**config.mk**
```make
export PLATFORM = ihp-sg13g2
export DESIGN_NAME = fetch_unit
export DESIGN_NICKNAME = d
export VERILOG_FILES = /design/src/rtl/fetch_unit.sv
export SDC_FILE = /design/constraint.sdc
export NUM_CORES = 1
export LEC_CHECK = 0
export ABC_CLOCK_PERIOD_IN_PS = 2300
export BUFFER_PORTS_ARGS = -buffer_cell sg13g2_buf_2
export CORE_AREA = 25 25 278 205
export CTS_CLUSTER_DIAMETER = 60
export DETAILED_ROUTE_END_ITERATION = 8
export DIE_AREA = 0 0 303 230
export GPL_TIMING_DRIVEN = 0
export PLACE_DENSITY_LB_ADDON = 0.15
export SYNTH_ARGS = -nofsm -noshare
export SYNTH_HDL_FRONTEND = slang
export SYNTH_SLANG_ARGS = --single-unit
```
**constraint.sdc**
```tcl
create_clock -name clock -period 2.3 [get_ports clock]
set_input_delay 0.115 -clock clock [delete_from_list [all_inputs] [get_ports clock]]
set_output_delay 0.115 -clock clock [all_outputs]
set_load 0.005 [all_outputs]
```
**src/rtl/fetch_unit.sv**
```systemverilog
// Instruction-fetch stage.
// Owns the fetch PC (F), addresses a synchronous instruction ROM and presents
// the returned word to decode as an instruction/PC/valid triple.
// Handles stall (with a one-word hold buffer), flush, and branch/jump/jr
// redirects. It also flags misaligned jr targets and counts issued instructions.
module fetch_unit #(
    parameter int                 ADDR_W   = 32,
    parameter int                 INST_W   = 32,
    parameter logic [ADDR_W-1:0]  RESET_PC = '0,
    parameter int                 COUNT_W  = 32
) (
    input  logic                clock,
    input  logic                reset,
    input  logic                stall_in,
    input  logic                flush_in,
    input  logic                branch_in,
    input  logic [15:0]         branch_off_in,
    input  logic                jump_in,
    input  logic [25:0]         jump_idx_in,
    input  logic                jr_in,
    input  logic [ADDR_W-1:0]   jr_addr_in,
    input  logic [ADDR_W-1:0]   redirect_pc_in,
    output logic [ADDR_W-1:0]   rom_addr_out,
    input  logic [INST_W-1:0]   rom_data_in,
    output logic [INST_W-1:0]   inst_out,
    output logic [ADDR_W-1:0]   pc_out,
    output logic [ADDR_W-1:0]   pc_plus4_out,
    output logic                valid_out,
    output logic                align_err_out,
    output logic [COUNT_W-1:0]  issued_out
);

    // Architectural state
    logic [ADDR_W-1:0]  f_reg;
    logic [ADDR_W-1:0]  f_next;
    logic [ADDR_W-1:0]  pc_reg;
    logic               valid_reg;
    logic               align_err_reg;
    logic [COUNT_W-1:0] issued_reg;
    logic [COUNT_W-1:0] issued_next;
    logic [INST_W-1:0]  hold_reg;
    logic               hold_valid_reg;

    // Redirect datapath
    logic               redirect;
    logic               hold_stall;
    logic [ADDR_W-1:0]  redirect_base;
    logic [31:0]        branch_off_w;
    logic [ADDR_W-1:0]  branch_target;
    logic [27:0]        jump_idx_sh;
    logic [ADDR_W-1:0]  jump_target;
    logic [ADDR_W-1:0]  jr_target;
    logic [ADDR_W-1:0]  redirect_target;

    assign redirect      = jr_in | jump_in | branch_in;
    // A redirect or flush overrides a stall for that edge.
    assign hold_stall    = stall_in & ~redirect & ~flush_in;
    assign redirect_base = redirect_pc_in + ADDR_W'(4);
    assign branch_off_w  = {{14{branch_off_in[15]}}, branch_off_in, 2'b00};
    assign branch_target = redirect_base + branch_off_w[ADDR_W-1:0];
    assign jump_idx_sh   = {jump_idx_in, 2'b00};
    assign jr_target     = {jr_addr_in[ADDR_W-1:2], 2'b00};

    // Jump target: low 28 bits come from the index, any upper bits from base.
    // Built per bit so narrow address widths (below 28) simply truncate.
    genvar gi;
    generate
        for (gi = 0; gi < ADDR_W; gi++) begin : g_jump
            if (gi < 28) begin : g_low
                assign jump_target[gi] = jump_idx_sh[gi];
            end else begin : g_high
                assign jump_target[gi] = redirect_base[gi];
            end
        end
    endgenerate

    // Select redirect source and next fetch PC: redirect > stall > sequential.
    always_comb begin
        redirect_target = branch_target;
        if (jr_in) begin
            redirect_target = jr_target;
        end else if (jump_in) begin
            redirect_target = jump_target;
        end
        f_next = f_reg + ADDR_W'(4);
        if (redirect) begin
            f_next = redirect_target;
        end else if (hold_stall) begin
            f_next = f_reg;
        end
    end

    // Issued counter advances on every cycle a valid instruction leaves decode.
    always_comb begin
        issued_next = issued_reg;
        if (valid_reg && !stall_in) begin
            issued_next = issued_reg + COUNT_W'(1);
        end
    end

    // Fetch PC, alignment flag and issued counter.
    always_ff @(posedge clock) begin
        if (reset) begin
            f_reg         <= RESET_PC;
            align_err_reg <= 1'b0;
            issued_reg    <= '0;
        end else begin
            f_reg         <= f_next;
            align_err_reg <= jr_in & (|jr_addr_in[1:0]);
            issued_reg    <= issued_next;
        end
    end

    // Decode register: advance when not held, else keep pc/valid stable.
    always_ff @(posedge clock) begin
        if (reset) begin
            pc_reg    <= RESET_PC;
            valid_reg <= 1'b0;
        end else if (!hold_stall) begin
            pc_reg    <= f_reg;
            valid_reg <= ~(flush_in | redirect);
        end
    end

    // Hold buffer: the ROM re-reads F while stalled, so the word belonging to
    // pc_out is captured on the first stalled edge and replayed until release.
    always_ff @(posedge clock) begin
        if (reset) begin
            hold_reg       <= '0;
            hold_valid_reg <= 1'b0;
        end else if (!hold_stall) begin
            hold_valid_reg <= 1'b0;
        end else if (!hold_valid_reg) begin
            hold_reg       <= rom_data_in;
            hold_valid_reg <= 1'b1;
        end
    end

    assign rom_addr_out  = f_reg;
    assign inst_out      = hold_valid_reg ? hold_reg : rom_data_in;
    assign pc_out        = pc_reg;
    assign pc_plus4_out  = pc_reg + ADDR_W'(4);
    assign valid_out     = valid_reg;
    assign align_err_out = align_err_reg;
    assign issued_out    = issued_reg;

endmodule

```
; ---- After elaboration in Yosys (flattened, before gate mapping)
; Cells that the tools add are included.
[totals]
ff_bits = 131
wordCells = 31
output_inout_bits = 162
input_bits = 145
[op_classes]
n_mux = 6
n_bitwise = 9
n_eq_ne = 1
reduce_logical = 3
add_sub_neg = 5
[ops]
columns = operator, count
row1 = 2-to-1 mux 32 bit, 5
row2 = "adder 32 x 3 -> 32 bit, second input constant", 3
row3 = "adder 32 x 1 -> 32 bit, second input constant", 1
row4 = adder 32 bit, 1
row5 = AND 1 bit, 3
row6 = inverter 1 bit, 3
row7 = OR 1 bit, 3
row8 = "!= test 2 bit, second input constant", 1
row9 = OR reduction 2 bit, 1
row10 = logical AND 1 bit, 1
row11 = logical NOT 1 bit, 1
row12 = 2-to-1 mux 1 bit, 1

; ---- Logic depth before layout (Yosys ltp)
; Gate-level depths: netlist (run 1).
[depth]
word_depth = 7
mapped_depth = 17
mapped_depth_nobuf = 12

; ---- Least setup slack after synthesis (run 1)
; Ideal clock, no wire load.
[synth_path]
kind = reg-to-output
start = register pc_reg[2] (netlist: pc_out[2])
end = output pc_plus4_out[29]
arrival_time_ns = 2.135
path_stages_with_launch = 16
n_path_buf = 4
t_required_ns = 2.185
path_slack_ns = 0.050
cell_sequence = dfrbpq_1 > buf_4 > and4_1 > buf_1 > and4_1 > and2_1 > and4_1 > buf_1 > nand4_1 > nor2_1 > and4_1 > buf_1 > and3_1 > and3_1 > nand3_1 > xnor2_1
[synth_between]
elab_chain_len = 1
[synth_rtl]
columns = item, line
row1 = "start, declared", 36  ; logic [ADDR_W-1:0] pc_reg;
row2 = "start signal, assigned", 120  ; pc_reg <= f_reg;
row3 = adder 32 x 3 -> 32 bit, 142  ; assign pc_plus4_out = pc_reg + ADDR_W'(4);
row4 = "end, declared", 27  ; output logic [ADDR_W-1:0] pc_plus4_out,
; Every way passes these cells.

; ---- Worst setup path in the final report (run 1)
[layout_path]
start = register pc_reg[5] (netlist: pc_out[5])
end = output pc_plus4_out[29]
; The elaborated chain is that of the path after synthesis.

==> results of run 1 <==
[how the worst min path moves through the flow]
stage	start	endpoint	slack (ns)	cells past startpoint
4_1_cts	rom_data_in[3]	hold_reg[3]	0.002	4
2_1_floorplan	flush_in	valid_out	0.18	1
5_1_grt	rom_data_in[11]	hold_reg[11]	0.0004	4
3_5_place_dp	flush_in	valid_out	0.26	2
6_report	reset	hold_valid_reg	0.01	3
3_3_place_gp	flush_in	valid_out	0.26	2
[logic make-up (layout without fill, tap and decap cells)]
kind of cell / count (synthesis) / count (layout) / synth area share
multiplexers: 51 / 51 / 0.0524
AND/OR/NAND/NOR: 428 / 428 / 0.219
flip-flops: 131 / 131 / 0.363
other: 1 / 131 / 0.000410
buffers and inverters: 233 / 728 / 0.0999
AO/OA/AOI/OAI: 261 / 261 / 0.154
XOR/XNOR: 135 / 135 / 0.111
[timing repair]
item                                   in CTS  in global routing
endpoints found under the hold margin      31                  9
resized for setup                          25                 24
setup buffers                              30                 71
hold buffers                               34                  9
pin swaps                                  15                 31
setup endpoints to repair                  35                 34
[metrics by stage]
step           setup TNS [ns]  setup slack [ns]  hold WS (ns)  cell area (um2)  utilization
4_1_cts                 -1.23            -0.192       0.00237            23800        0.530
5_1_grt                 -3.14            -0.315      0.000397            24400        0.544
3_3_place_gp            -7.52            -0.460         0.257            21100        0.470
3_5_place_dp            -9.46            -0.597         0.262            21400        0.478
2_1_floorplan               0            0.0501         0.176            18600            -
6_report               -0.855            -0.140        0.0103            24400        0.544
[cell usage after synthesis (17+ instances only)]
library cell    n  area (um2)
a21oi_1        66         599
a221oi_1       27         392
a22oi_1        85         922
and2_1         32         290
buf_1          82         595
buf_4          17         247
dfrbpq_1      131        6420
inv_1         115         626
mux2_1         50         907
nand2_1        77         559
nand2b_1       20         181
nand3_1        41         372
nand4_1        23         250
nor2_1        110         798
nor2b_1        18         163
nor3_1         32         290
o21ai_1        68         617
xnor2_1        80        1160
xor2_1         55         798
[routing by layer]
layer,global-route usage,routed length [um],share of wire
Metal5,0.000389,91,0.0016
Metal4,0.00425,1800,0.032
Metal3,0.177,26600,0.47
Metal2,0.231,27700,0.49
[area by class of cell]
type | instances | share of cell area
inverters | 117 | 0.0262
multi-input cells | 875 | 0.392
clock inverters | 3 | 0.000669
clock buffers | 49 | 0.0616
flip-flops and latches | 131 | 0.264
tie cells | 131 | 0.0389
repair buffers | 451 | 0.173
plain buffers | 108 | 0.0433
[worst reg2reg max path, delay by kind of cell, from the launching register on]
kind	cells	stage delay (ns)
xor gates and xnor gates	1	0.09
buffers and inverters	22	1.44
and+or+nand+nor	4	0.46
DFF	1	0.19
[power groups by stage]
| stage | clock network [mW] | registers [mW] | logic [mW] |
|---|---|---|---|
| after floorplan | 0 | 3.25 | 0.471 |
| after global placement | 0 | 3.27 | 0.782 |
| after detailed placement | 0 | 3.27 | 0.811 |
| after CTS | 2.96 | 3.25 | 0.860 |
| after global routing | 3.09 | 3.26 | 0.986 |
| final | 2.93 | 3.25 | 0.898 |
==> flow_summary.toml, run 1 <==
[outcome]
status = "complete, but fails checks"
violations = "fanout limit, setup timing"

[clocking]
cts_tree = "built"
clock-root-buffer = "buf_8"
cts.reportedPaths.clkPinSlew_ns = 0.02
cts_made_buffers = 49
clock_tree.buffer_depth = 3
cts_sinks = 131
cts.htree.levels = 5
clk_latency_ns = 0.39

[logic_synthesis]
synth_ff_type = "dfrbpq_1"
synthCells = 1240
ys_warn_count = 1
ys_ff_latch = 131
avgSynthCellArea_um2 = 14.3
ys_types = 38
synth.cell_area_um2 = 17700
yosysSeqAreaShare = 0.363

[cells_and_area]
multiInputGateArea_um2 = 9580
layout_commonest_cell = "buf_2"
seq_area_um2 = 6430
mostFrequentLayoutCells = "buf_2, buf_1, tiehi"
layoutNonFillerInstCount = 1865
drive_above_1_share = 0.219
finalNetCount = 2009
fillers = 2615
diodes = 0
syn2layout_area_growth_pct = 38.1

[timing]
worstMarginPinSlew_ns = 0.331
setup_viol = 9
hold_viol = 0
timing.fmax_mhz = 410
slew_headroom = 0.868
slew_viol_final = 0
finalCriticalPeriod_ns = 2.44
timing.final.crit_share = 1.06
worst_slack_ns = -0.140
fanout_violations = 1
skew_ns = 0.0218
rsz0062_at_grt = "yes"

[critical_path]
r2r_start = "valid_out"
end_kind = "primary output"
endpoint = "pc_plus4_out[29]"
worstPathArrival_ns = 2.32
cp-start-kind = "flop"
critPathMaxStageDelay_ns = 0.20
setup.worst_path.start = "pc_out[5]"
cp_common_cell = "and4_2"
reg2reg_setup_slack_ns = -0.03
crit_fanout = 4
cp_data_required_time_ns = 2.18
cp_num_buf_inv = 1
rr_endpoint = "issued_out[7]"
cp_cell_sequence = "and4_2, and4_1, and2_1, and4_2, nand4_1, nor2_2, and4_2, and3_2, and3_1, nand3_1, xnor2_1, buf_2"
path_delay_family = "simple AND/OR/NAND/NOR gates"
r2r_cells = 27
cp_slowest_cell = "and4_2"
worst-path-stages = 12
crit_type = "flop to primary output"

[route]
drt_wl_total_um = 56200
antenna_left = 0
firstDrtPassIters = 5
drt-initial-drc-count = 552
via_per_inst = 5.67
wl_per_cell_um = 30.1
drcViolationCount = 0
via_count = 10600

[floorplan]
rows = 47
die_x_um = 303
core_area_um2 = 44900
initial_core_util = 0.394
dieArea_um2 = 69700
io_pins = 307
n_tap_cell = 0
fp.dieH_um = 230

[power_and_ir_drop]
p_seq_frac = 0.459
pwr-share-comb = 0.127
p_int_mw = 5.66
vdd_drop_max_v = 0.00523
p_clk_frac = 0.414
swShare = 0.200
power_density_nw_per_um2 = 290
finalPower_mw = 7.08
p_leak_nw = 1420
p_switching_mw = 1.42

[global_route]
grt_overflow = 0
track_usage = 0.102
grt_pass1_wl_um = 80100
antenna_found_initial = 0
grt_max_degree = 17
grt_pass1_vias = 10800

[placed_design]
place_congestion = 0.588
io_buffer_count = 268
dp_hpwl_um = 45600
placed_cells = 1689

[hold_path]
hold_class = "input pin to flop"

[job]
drv_cap = 0
(Power assumes the default switching activity.)
==> run 2, diff against run 1 <==
Settings changed: ABC_CLOCK_PERIOD_IN_PS 2300 to 2200, CORE_AREA 25 25 278 205 to 25 25 358 261, DIE_AREA 0 0 303 230 to 0 0 383 286.
Clock period 2.3 ns to 2.2 ns, I/O delays scaled along.
==> run 2 against run 1 <==
  * Non-clock buffer count is 13 higher
  * Design area is 3.4% higher
  * Critical path depth is 7 higher
  * Routed wire length is 10% higher
  * Final cell count is 0.70% higher
  * First-iteration DRC count is 30% higher
  * Global-route usage is 3.0 points lower
  * Clock skew is 0.0015 ns higher
  * The run still ends with fanout limit, setup timing unresolved
  * Via count is 0.62% higher
  * Combinational power is 9.7% higher
==> flow_summary.toml, run 2 (synthesized netlist as in run 1, its figures left out) <==
[outcome]
status = "complete, but fails checks"
violations = "fanout limit, setup timing"

[route]
via_count = 10600
drt_wl_total_um = 62100
via_per_inst = 5.66
firstDrtPassIters = 5
antenna_left = 0
wl_per_cell_um = 33.1
drcViolationCount = 0
drt-initial-drc-count = 717

[floorplan]
fp.dieH_um = 286
dieArea_um2 = 110000
io_pins = 307
core_area_um2 = 77800
initial_core_util = 0.227
rows = 62
n_tap_cell = 0
die_x_um = 383

[job]
drv_cap = 0

[timing]
skew_ns = 0.0232
slew_viol_final = 0
hold_viol = 0
final.setup.tns_ns = -1.48
rsz0062_at_grt = "yes"
timing.final.crit_share = 1.09
timing.fmax_mhz = 417
fanout_violations = 1
worst_slack_ns = -0.197
setup_viol = 18
slew_headroom = 0.856
finalCriticalPeriod_ns = 2.40
worstMarginPinSlew_ns = 0.360
hold_ws_ns = 0.0242

[critical_path]
endpoint = "rom_addr_out[26]"
r2r_start = "rom_addr_out[2]"
end_kind = "flop"
reg2reg_setup_slack_ns = 0.04
cp-start-kind = "input pin"
r2r_cells = 14
cp_data_required_time_ns = 2.34
setup.worst_path.start = "redirect_pc_in[3]"
crit_type = "input pin to flop"
rr_endpoint = "rom_addr_out[25]"
crit_fanout = 7
worstPathArrival_ns = 2.53

[global_route]
antenna_found_initial = 0
grt_max_degree = 17
grt_pass1_vias = 10800
track_usage = 0.0712
grt_pass1_wl_um = 86900
grt_overflow = 0

[placed_design]
io_buffer_count = 268
dp_hpwl_um = 50700
dp_worst_setup_slack_ns = -0.877
place_congestion = 0.549

[clocking]
clock_tree.buffer_depth = 3
cts.htree.levels = 5
cts_tree = "built"
clock-root-buffer = "buf_16"
clk_latency_ns = 0.30
cts_sinks = 131
cts_made_buffers = 49
cts.reportedPaths.clkPinSlew_ns = 0.02

[cells_and_area]
diodes = 0
fillers = 5319
drive_above_1_share = 0.237
final_util = 0.324
multiInputGateArea_um2 = 9670
syn2layout_area_growth_pct = 42.7
seq_area_um2 = 6440
finalNetCount = 2022
mostFrequentLayoutCells = "buf_2, buf_1, tiehi"
layout_commonest_cell = "buf_2"

[power_and_ir_drop]
p_leak_nw = 3420
vdd_drop_max_v = 0.0112
finalPower_mw = 8.72
power_density_nw_per_um2 = 346

[hold_path]
hold_depth = 3
hold_class = "input pin to flop"
[run 2: what timing repair did]
action,CTS,global route
gates resized for setup,49,43
endpoints found under the hold margin,6,4
hold buffers,6,5
pin swaps,43,66
setup buffers,104,58
setup endpoints to repair,44,42
[run 2: area by class of cell]
type	count	area share
multi-input combinational	875	0.383
sequential	131	0.255
timing repair buffer	466	0.167
clock buffer	49	0.0881
buffer	106	0.0432
tie	131	0.0377
inverter	117	0.0254
clock inverter	3	0.000647
[run 2: worst max-delay path, cell delays in order]
cell and delay, ns:
buf_16 0.06, and3_2 0.11, nor4_2 0.17, buf_2 0.13
buf_1 0.08, a22oi_1 0.12, or4_1 0.22, a22oi_1 0.08
buf_2 0.11, nand3_1 0.15, a221oi_1 0.18, buf_2 0.14
o21ai_1 0.08, buf_4 0.10, buf_16 0.08, mux2_1 0.13
xor2_1 0.17, nand2_1 0.10, a221oi_1 0.21
[run 2: routing by layer]
metal,global-route usage,wire (um)
Metal2,0.175,33800
Metal5,0,4
Metal4,0.000310,1380
Metal3,0.115,26900
[run 2: through the flow]
step           instance area, um2  cells
3_3_place_gp                21100   1638
4_1_cts                     24700   1840
5_1_grt                     25200   1878
6_report                    25200   1878
2_1_floorplan               18600   1370
3_5_place_dp                21400   1689
[run 2: how the worst min path moves through the flow]
| stage | startpoint | endpoint | slack (ns) |
|---|---|---|---|
| after detailed placement | flush_in | valid_out | 0.26 |
| after CTS | jr_addr_in[1] | align_err_out | 0.01 |
| final | jr_addr_in[20] | rom_addr_out[20] | 0.02 |
| after global routing | jr_addr_in[11] | rom_addr_out[11] | 0.01 |
| after floorplan | flush_in | valid_out | 0.17 |
| after global placement | flush_in | valid_out | 0.26 |
[run 2: report_power, final]
group | internal [mW] | total [mW] | switching (mW)
clock | 3.22 | 4.33 | 1.10
combinational | 0.456 | 0.985 | 0.529
sequential | 3.33 | 3.41 | 0.0781
==> run 3, diff against run 2 <==
Settings changed: CELL_PAD_IN_SITES_DETAIL_PLACEMENT set to 1, CELL_PAD_IN_SITES_GLOBAL_PLACEMENT set to 1.
==> run 3 against run 2 <==
  * The flow still finishes with violations (fanout limit, setup timing)
  * Sequential power barely moved
  * Sequential share of layout area about the same
  * Core utilization is 0.058 points higher
  * Via count fell by 3.1%
  * Hold slack better by 0.0081 ns
  * Clock power hardly changed
  * Global-route usage grew 0.58 points
  * Count of clock-buffer cells in the layout stayed put
  * Non-clock buffer count grew 13
  * Critical endpoint is now pc_plus4_out[23]
==> flow_summary.toml, run 3 (synthesized netlist as in run 1, its figures left out) <==
[hold_path]
holdPathEnd = "align_err_out"
hold_depth = 3
hold_class = "input pin to flop"
min-delay-start = "jr_addr_in[1]"

[cells_and_area]
diodes = 0
syn2layout_area_growth_pct = 43.0
drive_above_1_share = 0.236
finalNetCount = 2035
layoutNonFillerInstCount = 1891
layout_commonest_cell = "buf_2"
mostFrequentLayoutCells = "buf_2, buf_1, tiehi"
final_util = 0.325

[job]
drv_cap = 0

[critical_path]
worstPathArrival_ns = 2.35
crit_type = "flop to primary output"
crit_fanout = 4
r2r_cells = 14
cp-start-kind = "flop"
reg2reg_setup_slack_ns = -0.01
r2r_start = "issued_out[0]"
cp_data_required_time_ns = 2.09
end_kind = "primary output"
rr_endpoint = "issued_out[31]"

[placed_design]
placed_cells = 1689
place_congestion = 0.519
dp_worst_setup_slack_ns = -0.842
dp_hpwl_um = 54200
io_buffer_count = 268

[power_and_ir_drop]
p_leak_nw = 3280
power_density_nw_per_um2 = 344
vdd_drop_max_v = 0.00652
finalPower_mw = 8.70

[clocking]
clock-root-buffer = "buf_16"
clock_tree.buffer_depth = 3
cts.reportedPaths.clkPinSlew_ns = 0.02
cts_tree = "built"
cts_made_buffers = 49
cts_sinks = 131
clk_latency_ns = 0.29
cts.htree.levels = 5

[floorplan]
dieArea_um2 = 110000
core_area_um2 = 77800
io_pins = 307
die_x_um = 383
initial_core_util = 0.227
rows = 62
fp.dieH_um = 286
n_tap_cell = 0

[global_route]
grt_max_degree = 17
grt_overflow = 0
track_usage = 0.0769
antenna_found_initial = 0
grt_pass1_wl_um = 93500
grt_pass1_vias = 11200

[timing]
worst_slack_ns = -0.263
hold_viol = 0
slew_viol_final = 0
slew_headroom = 0.846
rsz0062_at_grt = "yes"
finalCriticalPeriod_ns = 2.46
fanout_violations = 1
skew_ns = 0.00617
worstMarginPinSlew_ns = 0.387
setup_viol = 16
timing.final.crit_share = 1.12
timing.fmax_mhz = 406

[route]
via_per_inst = 5.45
drcViolationCount = 0
drt-initial-drc-count = 507
firstDrtPassIters = 4
wl_per_cell_um = 35.0
drt_wl_total_um = 66200
antenna_left = 0
via_count = 10300

[outcome]
status = "complete, but fails checks"
violations = "fanout limit, setup timing"
[run 3: worst max-delay path, stage by stage (launching register included)]
cell      delay (ns)
dfrbpq_2        0.18
and4_2          0.19
and4_1          0.17
and2_2          0.13
and4_1          0.15
nand4_1         0.09
buf_2           0.12
nor2_2          0.07
buf_8           0.08
and4_2          0.20
buf_1           0.09
buf_8           0.07
buf_8           0.07
nand4_1         0.10
buf_1           0.11
xnor2_1         0.10
buf_2           0.11
[run 3: per-stage QoR]
stage	instance area [um2]	setup TNS [ns]	hold WS [ns]
after floorplan	18600	0	0.171
after global placement	21100	-16.89	0.258
after detailed placement	21400	-27.43	0.257
after CTS	24700	-3.98	0.00386
after global routing	25300	-7.00	0.0187
final	25300	-2.06	0.0323
[run 3: area by class of cell]
cell class | instances | area, um2
Multi-Input combinational cell | 875 | 9670
Buffer | 103 | 1060
Inverter | 117 | 640
Clock buffer | 49 | 2220
Tie cell | 131 | 951
Clock inverter | 3 | 16.3
Sequential cell | 131 | 6440
Timing Repair Buffer | 482 | 4280
Fill cell | 5771 | 52600
[run 3: timing repair]
item                       in CTS  in global routing
hold endpoints to repair        7                  0
setup endpoints to repair      46                 79
setup buffers                 100                 82
hold buffers                    7                  0
pin swaps                      32                 69
gates resized for setup        44                 48
[run 3: power breakdown]
part           internal, mW  switching (mW)
logic                 0.429           0.516
registers              3.33          0.0783
clock network          3.22            1.11
total                  6.99            1.71
[run 3: worst max path at each step]
stage	start	endpoint	slack, ns	cells after the start
2_1_floorplan	pc_out[2]	pc_plus4_out[29]	0.01	15
3_3_place_gp	redirect_pc_in[3]	rom_addr_out[31]	-0.70	15
3_5_place_dp	redirect_pc_in[3]	rom_addr_out[22]	-0.84	17
4_1_cts	pc_out[2]	pc_plus4_out[29]	-0.44	16
5_1_grt	pc_out[2]	pc_plus4_out[31]	-0.47	16
6_report	pc_out[2]	pc_plus4_out[23]	-0.26	16
[run 3: per-layer routing]
metal	vias up	part of all wire	wire, um	track usage
Metal1	5499	-	-	-
Metal2	4730	0.55	36600	0.189
Metal3	76	0.44	29000	0.124
Metal4	0	0.010	676	0.00108
Metal5	-	0	0	0
